--- src/rtl/pc_tx_status_frm_pkg.sv ---
// Shared types and constants for the PC TX status-frame generator.
package pc_tx_status_pkg;

  typedef enum logic [1:0] {
    ST_IDLE = 2'd0,
    ST_REQ  = 2'd1,
    ST_SEND = 2'd2,
    ST_DONE = 2'd3
  } st_e;

  localparam int HDR_LEN    = 16;
  localparam int WORD_BYTES = 4;

  // Total bytes on the wire, including the length prefix itself.
  function automatic int frame_len(input int ch_num, input int csum_en);
    return HDR_LEN + WORD_BYTES * ch_num + csum_en;
  endfunction

endpackage

--- src/rtl/pc_tx_status_frm_if.sv ---
// Byte-writer handshake between a frame source and the PC TX arbiter.
interface pc_tx_status_frm_if;
  logic       status_wr_req;
  logic       status_wr_ack;
  logic       status_wr_done;
  logic       status_wr_en;
  logic [7:0] status_wr_data;

  modport master (
    output status_wr_req, status_wr_done, status_wr_en, status_wr_data,
    input  status_wr_ack
  );

  modport slave (
    input  status_wr_req, status_wr_done, status_wr_en, status_wr_data,
    output status_wr_ack
  );
endinterface

--- src/rtl/pc_tx_status_frm_timer.sv ---
// Period timer, frame-pending flag and saturating overrun counter.
module pc_tx_status_timer (
  input  logic        clk_sys,
  input  logic        rst_n,
  input  logic        i_en,
  input  logic [31:0] i_waittime,
  input  logic        i_trig,
  input  logic        i_leave_idle,
  output logic        o_pending,
  output logic [15:0] o_overrun_cnt
);

  logic [31:0] r_cnt;
  logic        r_pending;
  logic [15:0] r_overrun;
  logic        w_tick;
  logic        w_evt;

  assign w_tick = i_en && (r_cnt >= i_waittime);
  // A tick and a manual trigger in the same cycle are one event.
  assign w_evt  = w_tick | i_trig;

  // Free-running period counter, parked at 0 while disabled.
  always_ff @(posedge clk_sys) begin
    if (!rst_n)      r_cnt <= 32'd0;
    else if (!i_en)  r_cnt <= 32'd0;
    else if (w_tick) r_cnt <= 32'd0;
    else             r_cnt <= r_cnt + 32'd1;
  end

  // Pending flag: a new event wins over the FSM consuming the old one.
  always_ff @(posedge clk_sys) begin
    if (!rst_n)            r_pending <= 1'b0;
    else if (w_evt)        r_pending <= 1'b1;
    else if (i_leave_idle) r_pending <= 1'b0;
  end

  // Count events that arrive while a request is already queued.
  always_ff @(posedge clk_sys) begin
    if (!rst_n)
      r_overrun <= 16'd0;
    else if (w_evt && r_pending && (r_overrun != 16'hFFFF))
      r_overrun <= r_overrun + 16'd1;
  end

  assign o_pending     = r_pending;
  assign o_overrun_cnt = r_overrun;

endmodule

--- src/rtl/pc_tx_status_frm.sv ---
// Periodic / triggered status-frame source for the PC TX byte writer.
module pc_tx_status_frm
  import pc_tx_status_pkg::*;
#(
  parameter int U_DLY   = 1,
  parameter int CH_NUM  = 4,
  parameter int CSUM_EN = 1
) (
  input  logic                 clk_sys,
  input  logic                 rst_n,
  input  logic                 cfg_status_en,
  input  logic [31:0]          cfg_status_waittime,
  input  logic [7:0]           cfg_frame_type,
  input  logic                 status_trig,
  input  logic [63:0]          debug_local_time,
  input  logic [CH_NUM*32-1:0] debug_mon_data,
  pc_tx_status_frm_if.master   wr_if,
  output logic [7:0]           status_seq,
  output logic [15:0]          status_overrun_cnt
);

  localparam int                FRAME_LEN  = frame_len(CH_NUM, CSUM_EN);
  localparam int                IDX_W      = 8;
  localparam int                MON_W      = CH_NUM * 32;
  localparam int                MON_IW     = $clog2(MON_W);
  localparam logic [31:0]       C_LEN32    = 32'(FRAME_LEN);
  localparam logic [IDX_W-1:0]  C_LAST     = IDX_W'(FRAME_LEN);
  localparam logic [IDX_W-1:0]  C_DATA_END = IDX_W'(HDR_LEN + WORD_BYTES * CH_NUM);

  // U_DLY is accepted for drop-in compatibility; registers here update on the edge.
  if (U_DLY < 0 || CH_NUM < 1 || CH_NUM > 32) begin : g_bad_param
  end

  st_e              r_state, w_state_nxt;
  logic             r_req, r_done, r_en;
  logic [7:0]       r_data, r_csum, r_seq, r_type;
  logic [IDX_W-1:0] r_idx;
  logic [63:0]      r_time;
  logic [MON_W-1:0] r_mon;

  logic             w_req_nxt, w_done_nxt, w_en_nxt, w_snap, w_emit, w_leave_idle;
  logic [7:0]       w_data_nxt, w_csum_nxt, w_seq_nxt, w_byte;
  logic [IDX_W-1:0] w_idx_nxt, w_off;
  logic [MON_IW-1:0] w_mon_bit;
  logic             w_pending;

  pc_tx_status_timer u_timer (
    .clk_sys       (clk_sys),
    .rst_n         (rst_n),
    .i_en          (cfg_status_en),
    .i_waittime    (cfg_status_waittime),
    .i_trig        (status_trig),
    .i_leave_idle  (w_leave_idle),
    .o_pending     (w_pending),
    .o_overrun_cnt (status_overrun_cnt)
  );

  // Byte mux over the snapshot; the first four bytes are constant so byte 0
  // can be launched on the grant edge before the snapshot lands.
  always_comb begin
    w_byte    = 8'h00;
    w_off     = r_idx - IDX_W'(HDR_LEN);
    w_mon_bit = MON_IW'({w_off[IDX_W-1:2], ~w_off[1:0], 3'b000});
    if (r_idx < IDX_W'(4))          w_byte = C_LEN32[{~r_idx[1:0], 3'b000} +: 8];
    else if (r_idx == IDX_W'(4))    w_byte = r_type;
    else if (r_idx == IDX_W'(5))    w_byte = r_seq;
    else if (r_idx < IDX_W'(8))     w_byte = 8'h00;
    else if (r_idx < IDX_W'(16))    w_byte = r_time[{~r_idx[2:0], 3'b000} +: 8];
    else if (r_idx < C_DATA_END)    w_byte = r_mon[w_mon_bit +: 8];
    else                            w_byte = r_csum;
  end

  // Next-state and next-output logic for the frame FSM.
  always_comb begin
    w_state_nxt  = r_state;
    w_req_nxt    = 1'b0;
    w_done_nxt   = 1'b0;
    w_en_nxt     = 1'b0;
    w_data_nxt   = 8'h00;
    w_idx_nxt    = r_idx;
    w_csum_nxt   = r_csum;
    w_seq_nxt    = r_seq;
    w_snap       = 1'b0;
    w_emit       = 1'b0;
    w_leave_idle = 1'b0;
    case (r_state)
      ST_IDLE: begin
        w_idx_nxt  = '0;
        w_csum_nxt = 8'h00;
        if (w_pending) begin
          w_state_nxt  = ST_REQ;
          w_req_nxt    = 1'b1;
          w_leave_idle = 1'b1;
        end
      end
      ST_REQ: begin
        if (wr_if.status_wr_ack) begin
          w_state_nxt = ST_SEND;
          w_snap      = 1'b1;
          w_emit      = 1'b1;
        end else begin
          w_req_nxt = 1'b1;
        end
      end
      ST_SEND: begin
        if (r_idx == C_LAST) begin
          w_state_nxt = ST_DONE;
          w_done_nxt  = 1'b1;
        end else begin
          w_emit = 1'b1;
        end
      end
      ST_DONE: begin
        w_state_nxt = ST_IDLE;
        w_seq_nxt   = r_seq + 8'd1;
      end
      default: w_state_nxt = ST_IDLE;
    endcase
    if (w_emit) begin
      w_en_nxt   = 1'b1;
      w_data_nxt = w_byte;
      w_csum_nxt = r_csum + w_byte;
      w_idx_nxt  = r_idx + IDX_W'(1);
    end
  end

  // FSM state, registered outputs, byte index and running checksum.
  always_ff @(posedge clk_sys) begin
    if (!rst_n) begin
      r_state <= ST_IDLE;
      r_req   <= 1'b0;
      r_done  <= 1'b0;
      r_en    <= 1'b0;
      r_data  <= 8'h00;
      r_idx   <= '0;
      r_csum  <= 8'h00;
      r_seq   <= 8'h00;
    end else begin
      r_state <= w_state_nxt;
      r_req   <= w_req_nxt;
      r_done  <= w_done_nxt;
      r_en    <= w_en_nxt;
      r_data  <= w_data_nxt;
      r_idx   <= w_idx_nxt;
      r_csum  <= w_csum_nxt;
      r_seq   <= w_seq_nxt;
    end
  end

  // Freeze frame payload on the grant edge so later input changes cannot tear it.
  always_ff @(posedge clk_sys) begin
    if (!rst_n) begin
      r_type <= 8'h00;
      r_time <= 64'd0;
      r_mon  <= '0;
    end else if (w_snap) begin
      r_type <= cfg_frame_type;
      r_time <= debug_local_time;
      r_mon  <= debug_mon_data;
    end
  end

  assign wr_if.status_wr_req  = r_req;
  assign wr_if.status_wr_done = r_done;
  assign wr_if.status_wr_en   = r_en;
  assign wr_if.status_wr_data = r_data;
  assign status_seq           = r_seq;

endmodule

--- src/flat_wrapper.sv ---
// flat-port wrapper written by rule: the top's interface ports become plain ports
module pc_tx_status_frm_flat import pc_tx_status_pkg::*;
#(
  parameter int U_DLY   = 1,
  parameter int CH_NUM  = 4,
  parameter int CSUM_EN = 1
)
  (clk_sys, rst_n, cfg_status_en, cfg_status_waittime, cfg_frame_type, status_trig, debug_local_time, debug_mon_data, status_seq, status_overrun_cnt, wr_if_status_wr_req, wr_if_status_wr_done, wr_if_status_wr_en, wr_if_status_wr_data, wr_if_status_wr_ack);
  pc_tx_status_frm_if wr_if_i ();
  input  logic clk_sys;
  input  logic rst_n;
  input  logic cfg_status_en;
  input  logic [31:0] cfg_status_waittime;
  input  logic [7:0] cfg_frame_type;
  input  logic status_trig;
  input  logic [63:0] debug_local_time;
  input  logic [CH_NUM*32-1:0] debug_mon_data;
  output logic [7:0] status_seq;
  output logic [15:0] status_overrun_cnt;
  output wire logic [$bits(wr_if_i.status_wr_req)-1:0] wr_if_status_wr_req;
  output wire logic [$bits(wr_if_i.status_wr_done)-1:0] wr_if_status_wr_done;
  output wire logic [$bits(wr_if_i.status_wr_en)-1:0] wr_if_status_wr_en;
  output wire logic [$bits(wr_if_i.status_wr_data)-1:0] wr_if_status_wr_data;
  input wire logic [$bits(wr_if_i.status_wr_ack)-1:0] wr_if_status_wr_ack;
  assign wr_if_status_wr_req = wr_if_i.status_wr_req;
  assign wr_if_status_wr_done = wr_if_i.status_wr_done;
  assign wr_if_status_wr_en = wr_if_i.status_wr_en;
  assign wr_if_status_wr_data = wr_if_i.status_wr_data;
  assign wr_if_i.status_wr_ack = wr_if_status_wr_ack;
  pc_tx_status_frm #(.U_DLY(U_DLY), .CH_NUM(CH_NUM), .CSUM_EN(CSUM_EN)) u_core (.clk_sys(clk_sys), .rst_n(rst_n), .cfg_status_en(cfg_status_en), .cfg_status_waittime(cfg_status_waittime), .cfg_frame_type(cfg_frame_type), .status_trig(status_trig), .debug_local_time(debug_local_time), .debug_mon_data(debug_mon_data), .wr_if(wr_if_i), .status_seq(status_seq), .status_overrun_cnt(status_overrun_cnt));
endmodule
--- config.mk ---
export PLATFORM = asap7
export DESIGN_NAME = pc_tx_status_frm_flat
export DESIGN_NICKNAME = d
export VERILOG_FILES = /design/src/rtl/pc_tx_status_frm_pkg.sv /design/src/rtl/pc_tx_status_frm_if.sv /design/src/rtl/pc_tx_status_frm_timer.sv /design/src/rtl/pc_tx_status_frm.sv /design/src/flat_wrapper.sv
export SDC_FILE = /design/constraint.sdc
export NUM_CORES = 1
export LEC_CHECK = 0
export ABC_CLOCK_PERIOD_IN_PS = 1160
export BUFFER_PORTS_ARGS = -buffer_cell BUFx2_ASAP7_75t_R
export CORE_MARGIN = 0.5
export CORE_UTILIZATION = 60
export CORNER = TC
export CTS_CLUSTER_SIZE = 25
export DETAILED_ROUTE_END_ITERATION = 6
export GPL_TIMING_DRIVEN = 0
export PLACE_DENSITY_LB_ADDON = 0.12
export SETUP_SLACK_MARGIN = 20.0
export SLEW_MARGIN = 20
export SYNTH_ARGS = -nofsm -noshare
export SYNTH_HDL_FRONTEND = slang
export SYNTH_SLANG_ARGS = --single-unit
--- constraint.sdc ---
# times in ps, capacitances in fF
create_clock -name clk_sys -period 1160 [get_ports clk_sys]
set_clock_uncertainty 20 [all_clocks]
set_input_delay 232 -clock clk_sys [delete_from_list [all_inputs] [get_ports clk_sys]]
set_output_delay 232 -clock clk_sys [all_outputs]
set_load 3 [all_outputs]
==> results.toml <==
[power]
leakage_uw = 0.242
vdd_drop_max_mv = 0.895
power_uw = 676
power.density_mw_per_mm2 = 2750

[cts]
cts_resized = 0
cts_tree = "done"
clkLatencyLatePin_ps = 98
cts_root_buf = "BUFx4"
cts.sinks = 286
cts_setup_buffers = 0
postCtsHoldBufs = 0
clk_pin_slew_ps = 16
numCtsBuffers = 36
h-tree-depth = 2
clock_path_buffers = 3

[logic_synthesis]
ys_seq_area_frac = 0.393
synth_area_um2 = 212
synth-seq-cells = 286
syn_area_per_cell_um2 = 0.129
synthTopCellsByCount = "286 x DFFHQNx1, 284 x OA211x2, 263 x NAND2x1"
synthTopCellsByArea = "DFFHQNx1 39%, OA211x2 16%, NAND2x1 11%, BUFx2 4.2%, OR2x2 3.9%"
yosys.cell_count.top_type = "DFFHQNx1"
yosysWarnings = 1
synth_top_cell_area_share = 0.393
synthFlopType = "DFFHQNx1"
postSynthCellCount = 1653
async_flop_share = 0
synth_top_area_cell = "DFFHQNx1"
syn-num-nets = 1891
synth.distinct_cells = 39

[floorplanning]
rows = 69
start_util = 0.609
ios = 272
die_y_um = 19.8
dieWidth_um = 19.8
dieArea_um2 = 393
core_area_um2 = 349

[global_routing]
grt_pass1_vias = 15500
grt-ovfl-total = 0
grt_max_degree = 12
grt_usage = 0.163
grt_pass1_wl_um = 8000

[route]
wl_um = 5410
first_pass_iters = 4
drt_iter0_markers = 495
wl_per_cell_um = 2.54
wl_m3_um = 2560
wl_m4_um = 744
vias_per_cell = 8.02
m2_length_um = 1860
via_count = 17100
drc_errors = 0
ant_nets = 0

[timing]
max_freq_mhz = 1390
drv_slew = 0
min_period_over_period = 0.620
setup_viol = 0
hold_ws_ps = 51.2
worst_pin_slew_ps = 123
finalHoldViolations = 0
min_period_ps = 720
fin_tns_setup_ps = 0
slew_headroom = 0.616
grt_setup_unrepaired = "false"

[critical_path]
crit_type = "reg2reg"
cp-start-kind = "flip-flop"
cp.arrival_ps = 782
crit_fanout = 10
worstSetupEndpointType = "flip-flop"
critPathRequiredTime_ps = 1223

[place]
dp_hpwl_um = 4060
place_congestion = 0.611
io_buffer_count = 271

[flow_run]
cap_violations = 0

[run_status]
outcome = "finished clean"

[worst_hold_path]
hold_class = "reg2reg"

[finish]
fill_cells = 1872
nNetsFinal = 2200
areaGrowthSynthToFinish_pct = 15.7
drive_above_1_share = 0.502
diodes = 0
[report_power, final]
part	internal (µW)	total [µW]	leakage [µW]	switching, µW
Combinational	52.9	97.9	0.167	44.8
Sequential	313	322	0.0632	9.17
Clock	146	256	0.0123	110
Total	512	676	0.242	164
[cell usage in the layout, fill, tap and decap left out, types with 10 or more instances in the layout]
cell type	Yosys	layout
OA211x2	284	284
BUFx8	0	32
OR4x1	13	13
INVx1	131	131
OR3x1	72	72
AOI21x1	12	12
XNOR2x2	16	16
BUFx2	123	402
NAND2x1	263	263
DFFHQNx1	286	286
AO21x1	55	55
NOR2x1	25	25
AND3x1	54	54
AND2x2	74	74
OR2x2	94	94
OA21x2	32	32
BUFx4f	0	10
OAI21x1	23	23
[worst max-delay path, cell delays in order, from the launching register on]
cell and delay (ps):
DFFHQNx1 64, BUFx2 44, BUFx2 44, AND2x2 32, AO21x1 25, AOI21x1 16, AO21x1 27, AND4x1 42
NOR2x1 20, FAx1 51, INVx1 28, AO21x1 27, OA33x2 35, OA31x2 28, OA31x2 26, OA22x2 36
OR4x1 39, OA211x2 40, AOI211x1 18, OA31x2 33
[cell type report]
cell class                 instances  area [µm²]  share of cell area
tap                              138        4.02              0.0164
clock buffer                      61        9.08              0.0369
inverter                         131        5.73              0.0233
timing repair buffer             271        19.8              0.0804
sequential                       286        83.4               0.339
multi-input combinational       1113         114               0.465
clock inverter                     3       0.496             0.00202
buffer                           123        8.97              0.0365
[flip-flops by register name, indices dropped and copies added, names as in the netlist]
| register | count |
|---|---|
| u_core.u_timer.r_cnt | 32 |
| u_core.wr_if.status_wr_data | 8 |
| u_core.wr_if.status_wr_done | 1 |
| u_core.r_idx | 8 |
| u_core.r_csum | 8 |
| u_core.u_timer.o_pending | 1 |
| u_core.status_seq | 8 |
| u_core.u_timer.o_overrun_cnt | 16 |
| u_core.wr_if.status_wr_req | 1 |
| u_core.r_type | 8 |
| u_core.r_time | 64 |
| u_core.r_mon | 128 |
| u_core.wr_if.status_wr_en | 1 |
| u_core.r_state | 2 |
[final timing paths]
check                                                startpoint                         endpoint  slack (ps)  cells past startpoint
worst max-delay path                            u_core.r_idx[0]                 u_core.r_csum[6]         440                     19
worst min-delay path            u_core.u_timer.o_overrun_cnt[5]  u_core.u_timer.o_overrun_cnt[5]          51                      2
worst max register to register                  u_core.r_idx[0]                 u_core.r_csum[6]         440                     19
worst min register to register  u_core.u_timer.o_overrun_cnt[5]  u_core.u_timer.o_overrun_cnt[5]          51                      2
[metrics by stage]
stage / area [µm²] / util / instances / worst slack [ps]
finish: 246 / 0.704 / 2126 / 440
global route: 246 / 0.704 / 2126 / 427
CTS: 246 / 0.704 / 2126 / 452
detailed placement: 236 / 0.677 / 2062 / 453
global placement: 236 / 0.677 / 2062 / 458
floorplan: 212 / - / 1653 / 510
[kinds of logic (layout without fill, tap and decap cells)]
logic type      after synthesis  after routing  synth area share
compound gates              461            461             0.255
xor+xnor                     24             24            0.0181
fa+ha+maj                     9              9           0.00590
buf+inv                     254            589            0.0692
flops                       286            286             0.393
simple gates                619            619             0.260
[metal layers]
metal | vias to the layer above | GRT usage | part of all wire
M2 | 8934 | 0.379 | 0.34
M4 | 271 | 0.0517 | 0.14
M3 | 1447 | 0.320 | 0.47
M7 | - | 0 | 0
M5 | 6 | 0.0469 | 0.045
M6 | 2 | 0 | 0.00018
M1 | 6394 | - | -
Power figures use the tool's default switching activity.
